### config.mk
export PLATFORM = ihp-sg13g2
export DESIGN_NAME = vc_allocator
export DESIGN_NICKNAME = d
export VERILOG_FILES = /design/src/rtl/vc_allocator.sv
export SDC_FILE = /design/constraint.sdc
export NUM_CORES = 1
export LEC_CHECK = 0
export ABC_AREA = 1
export BUFFER_PORTS_ARGS = -buffer_cell sg13g2_buf_2
export CAP_MARGIN = 20
export CORE_MARGIN = 22
export CORE_UTILIZATION = 63
export DETAILED_ROUTE_END_ITERATION = 8
export HOLD_SLACK_MARGIN = 0.02
export PLACE_DENSITY = 0.95
export SLEW_MARGIN = 20
export SYNTH_ARGS = -nofsm -noshare
export SYNTH_HDL_FRONTEND = slang
export SYNTH_SLANG_ARGS = --single-unit
### constraint.sdc
create_clock -name clk -period 2.5 [get_ports clk]
set_input_delay 0.125 -clock clk [delete_from_list [all_inputs] [get_ports clk]]
set_output_delay 0.125 -clock clk [all_outputs]
set_load 0.05 [all_outputs]
### src/rtl/vc_allocator.sv
// Virtual-channel allocator: per output port, grants one requesting input VC a free downstream VC.
// Arbitration is fixed priority by default; define VC_ALLOC_RR_EN for per-output round-robin.
module vc_allocator #(
  parameter int PORT_NUM = 5,
  parameter int VC_NUM   = 2,
  localparam int VC_SIZE = (VC_NUM > 1) ? $clog2(VC_NUM) : 1,
  localparam int PORT_W  = (PORT_NUM > 1) ? $clog2(PORT_NUM) : 1
) (
  input  logic                                          rst,
  input  logic                                          clk,
  input  logic [PORT_NUM-1:0][VC_NUM-1:0]               request_i,
  input  logic [PORT_NUM-1:0][VC_NUM-1:0][PORT_W-1:0]   out_port_i,
  input  logic [PORT_NUM-1:0][VC_NUM-1:0]               idle_downstream_vc_i,
  output logic [PORT_NUM-1:0][VC_NUM-1:0]               grant_o,
  output logic [PORT_NUM-1:0][VC_NUM-1:0][VC_SIZE-1:0]  vc_new_o,
  output logic                                          error_o
);

  localparam int REQ_NUM = PORT_NUM * VC_NUM;
  localparam int IDX_W   = (REQ_NUM > 1) ? $clog2(REQ_NUM) : 1;

  logic [PORT_NUM-1:0][VC_NUM-1:0]   avail;
  logic [PORT_NUM-1:0][VC_NUM-1:0]   granted;
  logic [PORT_NUM-1:0][REQ_NUM-1:0]  cand;
  logic [PORT_NUM-1:0]               win_valid;
  logic [PORT_NUM-1:0][IDX_W-1:0]    win_idx;
  logic [PORT_NUM-1:0][VC_SIZE-1:0]  free_vc;
  logic                              error_next;

`ifdef VC_ALLOC_RR_EN
  logic [PORT_NUM-1:0][IDX_W-1:0]    rr;
`endif

  // Per-output arbitration: a two-pass scan from the priority start index wraps around the requesters.
  always_comb begin
    int start;
    start     = 0;
    cand      = '0;
    win_valid = '0;
    win_idx   = '0;
    free_vc   = '0;
    for (int o = 0; o < PORT_NUM; o++) begin
      for (int w = VC_NUM - 1; w >= 0; w--) begin
        if (avail[o][w]) free_vc[o] = VC_SIZE'(w);
      end
      for (int p = 0; p < PORT_NUM; p++) begin
        for (int v = 0; v < VC_NUM; v++) begin
          cand[o][p*VC_NUM+v] = request_i[p][v] && (int'(out_port_i[p][v]) == o);
        end
      end
`ifdef VC_ALLOC_RR_EN
      start = int'(rr[o]);
`else
      start = 0;
`endif
      for (int r = 0; r < REQ_NUM; r++) begin
        if (!win_valid[o] && cand[o][r] && (r >= start)) begin
          win_valid[o] = 1'b1;
          win_idx[o]   = IDX_W'(r);
        end
      end
      for (int r = 0; r < REQ_NUM; r++) begin
        if (!win_valid[o] && cand[o][r] && (r < start)) begin
          win_valid[o] = 1'b1;
          win_idx[o]   = IDX_W'(r);
        end
      end
      if (rst || (avail[o] == '0)) win_valid[o] = 1'b0;
    end
  end

  always_comb begin
    grant_o  = '0;
    vc_new_o = '0;
    granted  = '0;
    for (int o = 0; o < PORT_NUM; o++) begin
      for (int w = 0; w < VC_NUM; w++) begin
        granted[o][w] = win_valid[o] && (free_vc[o] == VC_SIZE'(w));
      end
      for (int p = 0; p < PORT_NUM; p++) begin
        for (int v = 0; v < VC_NUM; v++) begin
          if (win_valid[o] && (win_idx[o] == IDX_W'(p*VC_NUM+v))) begin
            grant_o[p][v]  = 1'b1;
            vc_new_o[p][v] = free_vc[o];
          end
        end
      end
    end
  end

  // Protocol errors: releasing a VC that is already free, or requesting a nonexistent output.
  always_comb begin
    error_next = |(idle_downstream_vc_i & avail);
    for (int p = 0; p < PORT_NUM; p++) begin
      for (int v = 0; v < VC_NUM; v++) begin
        if (request_i[p][v] && (int'(out_port_i[p][v]) >= PORT_NUM)) error_next = 1'b1;
      end
    end
  end

  always_ff @(posedge clk or posedge rst) begin
    if (rst) begin
      avail   <= '1;
      error_o <= 1'b0;
    end else begin
      avail   <= (avail & ~granted) | idle_downstream_vc_i;
      error_o <= error_next;
    end
  end

`ifdef VC_ALLOC_RR_EN
  // After a grant, the requester just past the winner gets top priority on that output.
  always_ff @(posedge clk or posedge rst) begin
    if (rst) begin
      rr <= '0;
    end else begin
      for (int o = 0; o < PORT_NUM; o++) begin
        if (win_valid[o]) begin
          rr[o] <= (int'(win_idx[o]) == REQ_NUM - 1) ? '0 : win_idx[o] + 1'b1;
        end
      end
    end
  end
`endif

endmodule

==> results of run 1 <==
final cells by class:
cell class,count,share of cell area
sequential,11,0.0979
clock inverter,1,0.000989
clock buffer,3,0.00791
inverter,96,0.0966
multi-input combinational,418,0.652
timing repair buffer,91,0.144
report_power, final:
part / switching (mW) / internal (mW) / total, mW
logic: 0.191 / 0.0905 / 0.282
clock network: 0.0375 / 0.0453 / 0.0829
registers: 0.00512 / 0.249 / 0.254
total: 0.234 / 0.385 / 0.619
worst reg2reg max path, stage delays in order, from the launching register on:
cell and delay [ns]:
dfrbpq_1 0.20, a21oi_1 0.19, buf_1 0.21, and2_2 0.18
buf_1 0.18, nand2_1 0.09, a21oi_1 0.08
path summary, 6_finish.rpt:
check | start | to | slack [ns] | depth (start not counted)
min in group asynchronous | rst | avail[0]$_DFF_PP1_ | 0.41 | 3
worst max register to register | avail[9]$_DFF_PP1_ | avail[9]$_DFF_PP1_ | 1.27 | 6
worst max-delay path | out_port_i[0] | grant_o[6] | 0.35 | 16
max in group asynchronous | rst | avail[3]$_DFF_PP1_ | 1.60 | 5
worst min register to register | avail[0]$_DFF_PP1_ | avail[1]$_DFF_PP1_ | 0.32 | 2
worst min-delay path | idle_downstream_vc_i[6] | avail[6]$_DFF_PP1_ | 0.07 | 2
state kept, by name, indices dropped and copies added, names as in the netlist:
signal   cells
avail       10
error_o      1
layer usage:
metal / GRT usage / part of all wire / up-vias
Metal5: 0 / 0 / -
Metal4: 0.00134 / 0.090 / 0
Metal3: 0.155 / 0.43 / 260
Metal1: - / - / 1899
Metal2: 0.258 / 0.48 / 1688
logic make-up after synthesis:
| family | Yosys count |
|---|---|
| flops | 11 |
| compound gates | 29 |
| simple gates | 389 |
| buf+inv | 113 |
metrics by stage:
step / instance area (um2) / instances / total power, mW / hold slack (ns) / worst slack [ns]
after floorplan: 4910 / 542 / 0.456 / 0.178 / 0.888
after global placement: 5450 / 616 / 0.521 / 0.243 / 0.465
after detailed placement: 5450 / 616 / 0.533 / 0.247 / 0.415
after CTS: 5500 / 620 / 0.614 / 0.0680 / 0.413
after global routing: 5500 / 620 / 0.651 / 0.0673 / 0.237
final: 5500 / 620 / 0.619 / 0.0718 / 0.350
placed cells by master (no fill, tap or decap), types with 13 or more instances in the layout:
master,n
nor2b_1,13
nor2_1,112
buf_2,73
a21oi_1,15
nand4_1,23
nand2_1,89
nor3_1,57
inv_1,94
buf_1,18
nand3_1,53
==> flow_metrics.py, run 1 <==
metrics = {
    "die": {
        "die_area_mm2": 0.0175,
        "rows": 23,
        "start_util": 0.643,
        "fp.dieW_um": 132,
        "core_area_mm2": 0.00764,
        "ios": 73,
        "fp.dieH_um": 132,
        "num_tap_cells": 0,
    },
    "sta": {
        "rsz0062_at_grt": "false",
        "slew_headroom": 0.795,
        "finalMaxSlewViolations": 0,
        "finalSetupTns_ns": 0,
        "report.final.setup_viol": 0,
        "period_needed_ns": 2.15,
        "finalHoldViolCount": 0,
        "drv_fanout": 0,
        "max_freq_ghz": 0.465,
        "period_share": 0.860,
        "worst_pin_slew_ns": 0.513,
        "finClkSkew_ns": 0.00270,
    },
    "critical_path": {
        "crit_arrival_ns": 2.02,
        "path_common_cell": "nand2_2",
        "cp_num_buf_inv": 3,
        "critPathLaunchType": "input pin",
        "path_class": "in -> out",
        "critPathMaxFanout": 7,
        "endpoint_kind": "output port",
        "critPathTopFamily": "simple AND/OR/NAND/NOR gates",
        "critPathMaxStageDelay_ns": 0.43,
        "crit_slowest_cell": "nand3_1",
        "cp.required_ns": 2.38,
        "path_cells": "buf_2, nor2_2, nand3_1, nand2_2, nand2_2, nor3_2, nand3_1, nor2_2, nand3_1, and2_2, buf_1, nand2_2, nand2_2, nor2_2, nand2_2, buf_2",
    },
    "final_layout": {
        "seqCellArea_um2": 539,
        "drive_gt1_frac": 0.176,
        "multi_input_area_mm2": 0.00359,
        "fillers": 389,
        "nets": 673,
        "synthToLayoutAreaGrowth_pct": 12.1,
        "n_antenna_cell": 0,
        "utilization": 0.721,
    },
    "synthesis": {
        "syn_avg_cell_area_um2": 9.06,
        "syn_area_mm2": 0.00491,
        "syn_nets": 594,
        "yosysWarnings": 1,
        "postSynthCellCount": 542,
        "synth_compound_area_frac": 0.0580,
        "ys_ff_latch": 11,
        "synthMuxAreaShare": 0,
        "synth_top_area_cell": "nor2_1",
        "synthFlopType": "dfrbpq_1",
        "yosysUniqueCellTypes": 27,
        "synth_comb_area_leader": "simple AND/OR/NAND/NOR gates",
        "yosys.area.top_type_share": 0.166,
        "yosys.area_share.simple": 0.673,
        "synth.most_common_cell": "nor2_1",
        "seq_area_frac_synth": 0.110,
        "ys_top_cells_by_area": "nor2_1 17%, nand2_1 13%, dfrbpq_1 11%",
        "synth-xor-area-share": 0,
        "synthTopCellsByCount": "112 x nor2_1, 93 x inv_1, 89 x nand2_1, 57 x nor3_1, 53 x nand3_1",
    },
    "place": {
        "routabilityCongestion": 0.551,
        "port_buffers": 72,
        "dp_hpwl_um": 11500,
    },
    "clock_network": {
        "clockRootBuffer": "buf_4",
        "insertion_delay_ns": 0.17,
        "cts-hold-fix-buffers": 0,
        "postCtsSetupBuffers": 0,
        "htreeDepth": 1,
        "cts_buffer_depth": 2,
        "cts_resized": 0,
        "cts_buffers": 3,
        "clk_pin_slew_ns": 0.04,
        "clkSinkCount": 11,
        "cts_tree": "built",
    },
    "drt": {
        "first_pass_iters": 4,
        "viasPerCell": 6.20,
        "num_vias": 3847,
        "metal4WireLength_um": 1170,
        "initialDrtViolationCount": 298,
        "dr_wl_metal3_um": 5590,
        "wirelength_um": 13100,
        "ant_nets": 0,
        "drt-metal2-wl_um": 6290,
        "drc": 0,
        "avgRoutedWirePerCell_um": 21.1,
    },
    "status": {
        "status": "completed",
    },
    "grt": {
        "grt_antenna_before_repair": 0,
        "grtUsageTotal": 0.100,
        "grt_max_degree": 9,
        "grt_pass1_wl_um": 20600,
        "first_global_vias": 3555,
        "grt_overflow_total": 0,
    },
    "min_path": {
        "hold_path_class": "in -> reg",
    },
    "power": {
        "p_per_area_mw_per_mm2": 113,
        "ir_drop_mv": 4.45,
        "leakage_nw": 163,
    },
    "flow_run": {
        "drv_cap": 0,
    },
}
Note: power is estimated with default switching activity, not from simulation.
==> run 2, diff against run 1 <==
- GPL_TIMING_DRIVEN: unset -> 0
==> flow_metrics.py, run 2 (synthesis gave the netlist of run 1 again) <==
metrics = {
    "critical_path": {
        "r2r-start": "avail[8]$_DFF_PP1_",
        "critPathMaxFanout": 8,
        "worstSetupStartpoint": "request_i[0]",
        "critPathTopFamily": "simple AND/OR/NAND/NOR gates",
        "critPathLaunchType": "input pin",
        "reg2reg_depth": 6,
        "cp_num_buf_inv": 7,
        "reg2reg_slack_ns": 1.47,
        "path_cells": "buf_2, inv_1, nor2_2, nand3_1, nand2_2, nor2_2, nand4_1, nor3_2, nand3_1, nand3_1, buf_8, buf_1, buf_8, buf_1, nor2_1, nor2b_1, nand3_1, buf_2",
        "crit_slowest_cell": "nand3_1",
        "regToRegEndpoint": "avail[8]$_DFF_PP1_",
        "cp.required_ns": 2.38,
        "crit_arrival_ns": 2.12,
        "path_depth": 18,
        "endpoint_kind": "output port",
        "path_common_cell": "nand3_1",
        "path_class": "in -> out",
        "critPathCapture": "grant_o[7]",
        "critPathMaxStageDelay_ns": 0.19,
    },
    "place": {
        "port_buffers": 72,
        "place_area_mm2": 0.00570,
        "dp_hpwl_um": 12100,
        "routabilityCongestion": 0.540,
        "post-place-cells": 633,
    },
    "grt": {
        "grt_overflow_total": 0,
        "grt_antenna_before_repair": 0,
        "grtUsageTotal": 0.108,
        "grt_pass1_wl_um": 22000,
        "first_global_vias": 3608,
        "grt_max_degree": 9,
    },
    "sta": {
        "finalHoldViolCount": 0,
        "finalMaxSlewViolations": 0,
        "period_needed_ns": 2.25,
        "max_freq_ghz": 0.445,
        "finalSetupTns_ns": 0,
        "slew_headroom": 0.868,
        "drv_fanout": 0,
        "worst_pin_slew_ns": 0.331,
        "period_share": 0.899,
        "finClkSkew_ns": 0.00690,
        "rsz0062_at_grt": "false",
        "report.final.setup_viol": 0,
    },
    "final_layout": {
        "nets": 690,
        "largest_reg_flops": 10,
        "drive_gt1_frac": 0.187,
        "design_area_mm2": 0.00575,
        "n_antenna_cell": 0,
        "layout_commonest_cell": "nor2_1",
        "top_regs": "avail: 10 flops, error_o: 1 flops",
        "fillers": 401,
        "regMostFlops": "avail",
        "synthToLayoutAreaGrowth_pct": 17.1,
        "stdcell_count": 637,
        "multi_input_area_mm2": 0.00359,
        "utilization": 0.753,
        "seqCellArea_um2": 539,
        "final_cell_mix": "112 x nor2_1, 94 x inv_1, 89 x nand2_1",
    },
    "power": {
        "ir_drop_mv": 2.67,
        "leakage_nw": 146,
        "p_per_area_mw_per_mm2": 115,
    },
    "drt": {
        "viasPerCell": 6.12,
        "wirelength_um": 14000,
        "num_vias": 3896,
        "avgRoutedWirePerCell_um": 21.9,
        "drc": 0,
        "first_pass_iters": 5,
        "initialDrtViolationCount": 422,
        "ant_nets": 0,
    },
    "die": {
        "num_tap_cells": 0,
        "start_util": 0.643,
        "core_area_mm2": 0.00764,
        "fp.dieH_um": 132,
        "ios": 73,
        "rows": 23,
        "fp.dieW_um": 132,
        "die_area_mm2": 0.0175,
    },
    "clock_network": {
        "htreeDepth": 1,
        "clk_pin_slew_ns": 0.05,
        "cts_buffer_depth": 2,
        "clkSinkCount": 11,
        "clockRootBuffer": "buf_4",
        "cts_resized": 0,
        "cts-hold-fix-buffers": 0,
        "cts_buffers": 3,
        "cts_tree": "built",
        "postCtsSetupBuffers": 0,
        "insertion_delay_ns": 0.18,
    },
    "status": {
        "status": "completed",
    },
    "min_path": {
        "hold_path_class": "in -> reg",
    },
    "flow_run": {
        "drv_cap": 0,
    },
}
[run 2: power breakdown]
| group | switching (mW) | internal, mW |
|---|---|---|
| sequential | 0.00547 | 0.249 |
| combinational | 0.205 | 0.115 |
| clock | 0.0414 | 0.0454 |
[run 2: stage by stage]
step / worst slack [ns] / power (mW) / hold slack (ns)
floorplan: 0.888 / 0.456 / 0.178
global placement: 0.736 / 0.546 / 0.244
detailed placement: 0.290 / 0.569 / 0.245
CTS: 0.287 / 0.655 / 0.0625
global route: 0.0733 / 0.694 / 0.0623
finish: 0.253 / 0.661 / 0.0641
[run 2: routing by layer]
layer / GRT usage / routed length, um / vias up
Metal1: - / - / 1928
Metal2: 0.288 / 6560 / 1679
Metal3: 0.159 / 5860 / 287
Metal4: 0.00349 / 1560 / 2
Metal5: 0 / 0 / -
[run 2: area by class of cell]
class / instances / share of cell area
Inverter: 96 / 0.0925
Clock buffer: 3 / 0.00757
Clock inverter: 1 / 0.000947
Multi-Input combinational cell: 418 / 0.624
Buffer: 17 / 0.0432
Sequential cell: 11 / 0.0937
Timing Repair Buffer: 91 / 0.138
[run 2: how the worst min path moves through the flow]
stage | from | end | slack (ns) | depth (start not counted)
final | idle_downstream_vc_i[3] | avail[3]$_DFF_PP1_ | 0.06 | 2
after global routing | idle_downstream_vc_i[7] | avail[7]$_DFF_PP1_ | 0.06 | 2
after CTS | idle_downstream_vc_i[3] | avail[3]$_DFF_PP1_ | 0.06 | 2
after detailed placement | idle_downstream_vc_i[1] | avail[1]$_DFF_PP1_ | 0.24 | 2
after global placement | idle_downstream_vc_i[9] | avail[9]$_DFF_PP1_ | 0.24 | 2
after floorplan | idle_downstream_vc_i[0] | avail[0]$_DFF_PP1_ | 0.18 | 1
==> run 3, diff against run 2 <==
- CORE_UTILIZATION: 63 -> 55
- PLACE_DENSITY: 0.95 -> 0.9
==> flow_metrics.py, run 3 (synthesis gave the netlist of run 1 again) <==
metrics = {
    "final_layout": {
        "final_cell_mix": "112 x nor2_1, 94 x inv_1, 89 x nand2_1",
        "top_regs": "avail: 10 flops, error_o: 1 flops",
        "synthToLayoutAreaGrowth_pct": 17.1,
        "stdcell_count": 637,
        "largest_reg_flops": 10,
        "n_antenna_cell": 0,
        "regMostFlops": "avail",
        "layout_commonest_cell": "nor2_1",
        "drive_gt1_frac": 0.187,
        "nets": 690,
    },
    "power": {
        "finalPower_mw": 0.661,
        "p_per_area_mw_per_mm2": 115,
        "ir_drop_mv": 1.57,
        "leakage_nw": 197,
    },
    "die": {
        "fp.dieW_um": 138,
        "num_tap_cells": 0,
        "rows": 24,
        "die_area_mm2": 0.0192,
        "ios": 73,
        "fp.dieH_um": 138,
        "start_util": 0.575,
        "core_area_mm2": 0.00853,
    },
    "flow_run": {
        "drv_cap": 0,
    },
    "critical_path": {
        "worstSetupStartpoint": "out_port_i[5]",
        "critPathLaunchType": "input pin",
        "reg2reg_depth": 6,
        "regToRegEndpoint": "avail[8]$_DFF_PP1_",
        "r2r-start": "avail[9]$_DFF_PP1_",
        "critPathMaxFanout": 8,
        "crit_arrival_ns": 2.16,
        "cp.required_ns": 2.38,
        "critPathCapture": "grant_o[1]",
        "path_class": "in -> out",
        "endpoint_kind": "output port",
        "reg2reg_slack_ns": 1.49,
    },
    "clock_network": {
        "cts_tree": "built",
        "cts_resized": 0,
        "clk_pin_slew_ns": 0.04,
        "clockRootBuffer": "buf_4",
        "cts_buffers": 3,
        "cts_buffer_depth": 2,
        "clkSinkCount": 11,
        "cts-hold-fix-buffers": 0,
        "htreeDepth": 1,
        "insertion_delay_ns": 0.17,
        "postCtsSetupBuffers": 0,
    },
    "place": {
        "preCtsSetupSlack_ns": 0.277,
        "routabilityCongestion": 0.535,
        "dp_hpwl_um": 12200,
        "port_buffers": 72,
        "post-place-cells": 633,
    },
    "min_path": {
        "hold_path_class": "in -> reg",
    },
    "sta": {
        "finalSetupTns_ns": 0,
        "finClkSkew_ns": 0.000815,
        "finalMaxSlewViolations": 0,
        "period_share": 0.913,
        "report.final.setup_viol": 0,
        "max_freq_ghz": 0.438,
        "worst_pin_slew_ns": 0.319,
        "worst_slack_ns": 0.218,
        "rsz0062_at_grt": "false",
        "slew_headroom": 0.873,
        "holdWs_ns": 0.0646,
        "finalHoldViolCount": 0,
        "drv_fanout": 0,
        "period_needed_ns": 2.28,
    },
    "drt": {
        "dr_wl_metal3_um": 6060,
        "metal4WireLength_um": 1170,
        "viasPerCell": 5.97,
        "wirelength_um": 14000,
        "first_pass_iters": 4,
        "num_vias": 3803,
        "initialDrtViolationCount": 269,
        "drt-metal2-wl_um": 6660,
        "avgRoutedWirePerCell_um": 21.9,
        "ant_nets": 0,
        "drc": 0,
    },
    "grt": {
        "grtUsageTotal": 0.0988,
        "grt_overflow_total": 0,
        "grt_antenna_before_repair": 0,
        "grt_pass1_wl_um": 21900,
        "grt_max_degree": 9,
        "first_global_vias": 3572,
    },
    "status": {
        "status": "completed",
    },
}
-- run 3: cell counts in the layout (fill, tap and decap cells not counted) --
Identical to the previous run, type by type.
-- run 3: per-layer routing --
metal / global-route usage / part of all wire / vias to the layer above
Metal1: - / - / 1925
Metal2: 0.252 / 0.48 / 1636
Metal3: 0.151 / 0.43 / 234
Metal4: 0.00630 / 0.084 / 8
Metal5: 0 / 0.0045 / -
-- run 3: cell type report --
class                           instances  area, um2
Buffer                                 17        249
Clock buffer                            3       43.5
Clock inverter                          1       5.44
Fill cell                             510       2790
Inverter                               96        532
Multi-Input combinational cell        418       3590
Sequential cell                        11        539
Timing Repair Buffer                   91        791
-- run 3: critical path, cell delays in order --
cell and delay (ns):
buf_2 0.07, inv_2 0.03, nand3_1 0.05, nor2_1 0.08, nor2_2 0.09, nand4_1 0.18, nor3_2 0.15, nand4_1 0.22
nand3_1 0.09, buf_4 0.11, buf_1 0.19, buf_8 0.14, buf_1 0.21, nor2_1 0.10, nor2_1 0.07, nand3_1 0.09
buf_2 0.15
-- run 3: worst min path at each step --
stage	from	endpoint	cells after the start
after floorplan	idle_downstream_vc_i[0]	avail[0]$_DFF_PP1_	1
after global placement	idle_downstream_vc_i[1]	avail[1]$_DFF_PP1_	2
after detailed placement	idle_downstream_vc_i[4]	avail[4]$_DFF_PP1_	2
after CTS	idle_downstream_vc_i[4]	avail[4]$_DFF_PP1_	2
after global routing	idle_downstream_vc_i[4]	avail[4]$_DFF_PP1_	2
final	idle_downstream_vc_i[4]	avail[4]$_DFF_PP1_	2
-- run 3: where the power goes --
| group | switching, mW | total (mW) | internal (mW) |
|---|---|---|---|
| Combinational | 0.205 | 0.320 | 0.115 |
| Sequential | 0.00503 | 0.254 | 0.249 |
| Clock | 0.0416 | 0.0871 | 0.0454 |
-- run 3: per-stage QoR --
stage | cell area, um2 | util
floorplan | 4910 | -
global placement | 5560 | 0.652
detailed placement | 5700 | 0.668
CTS | 5750 | 0.674
global route | 5750 | 0.674
finish | 5750 | 0.674
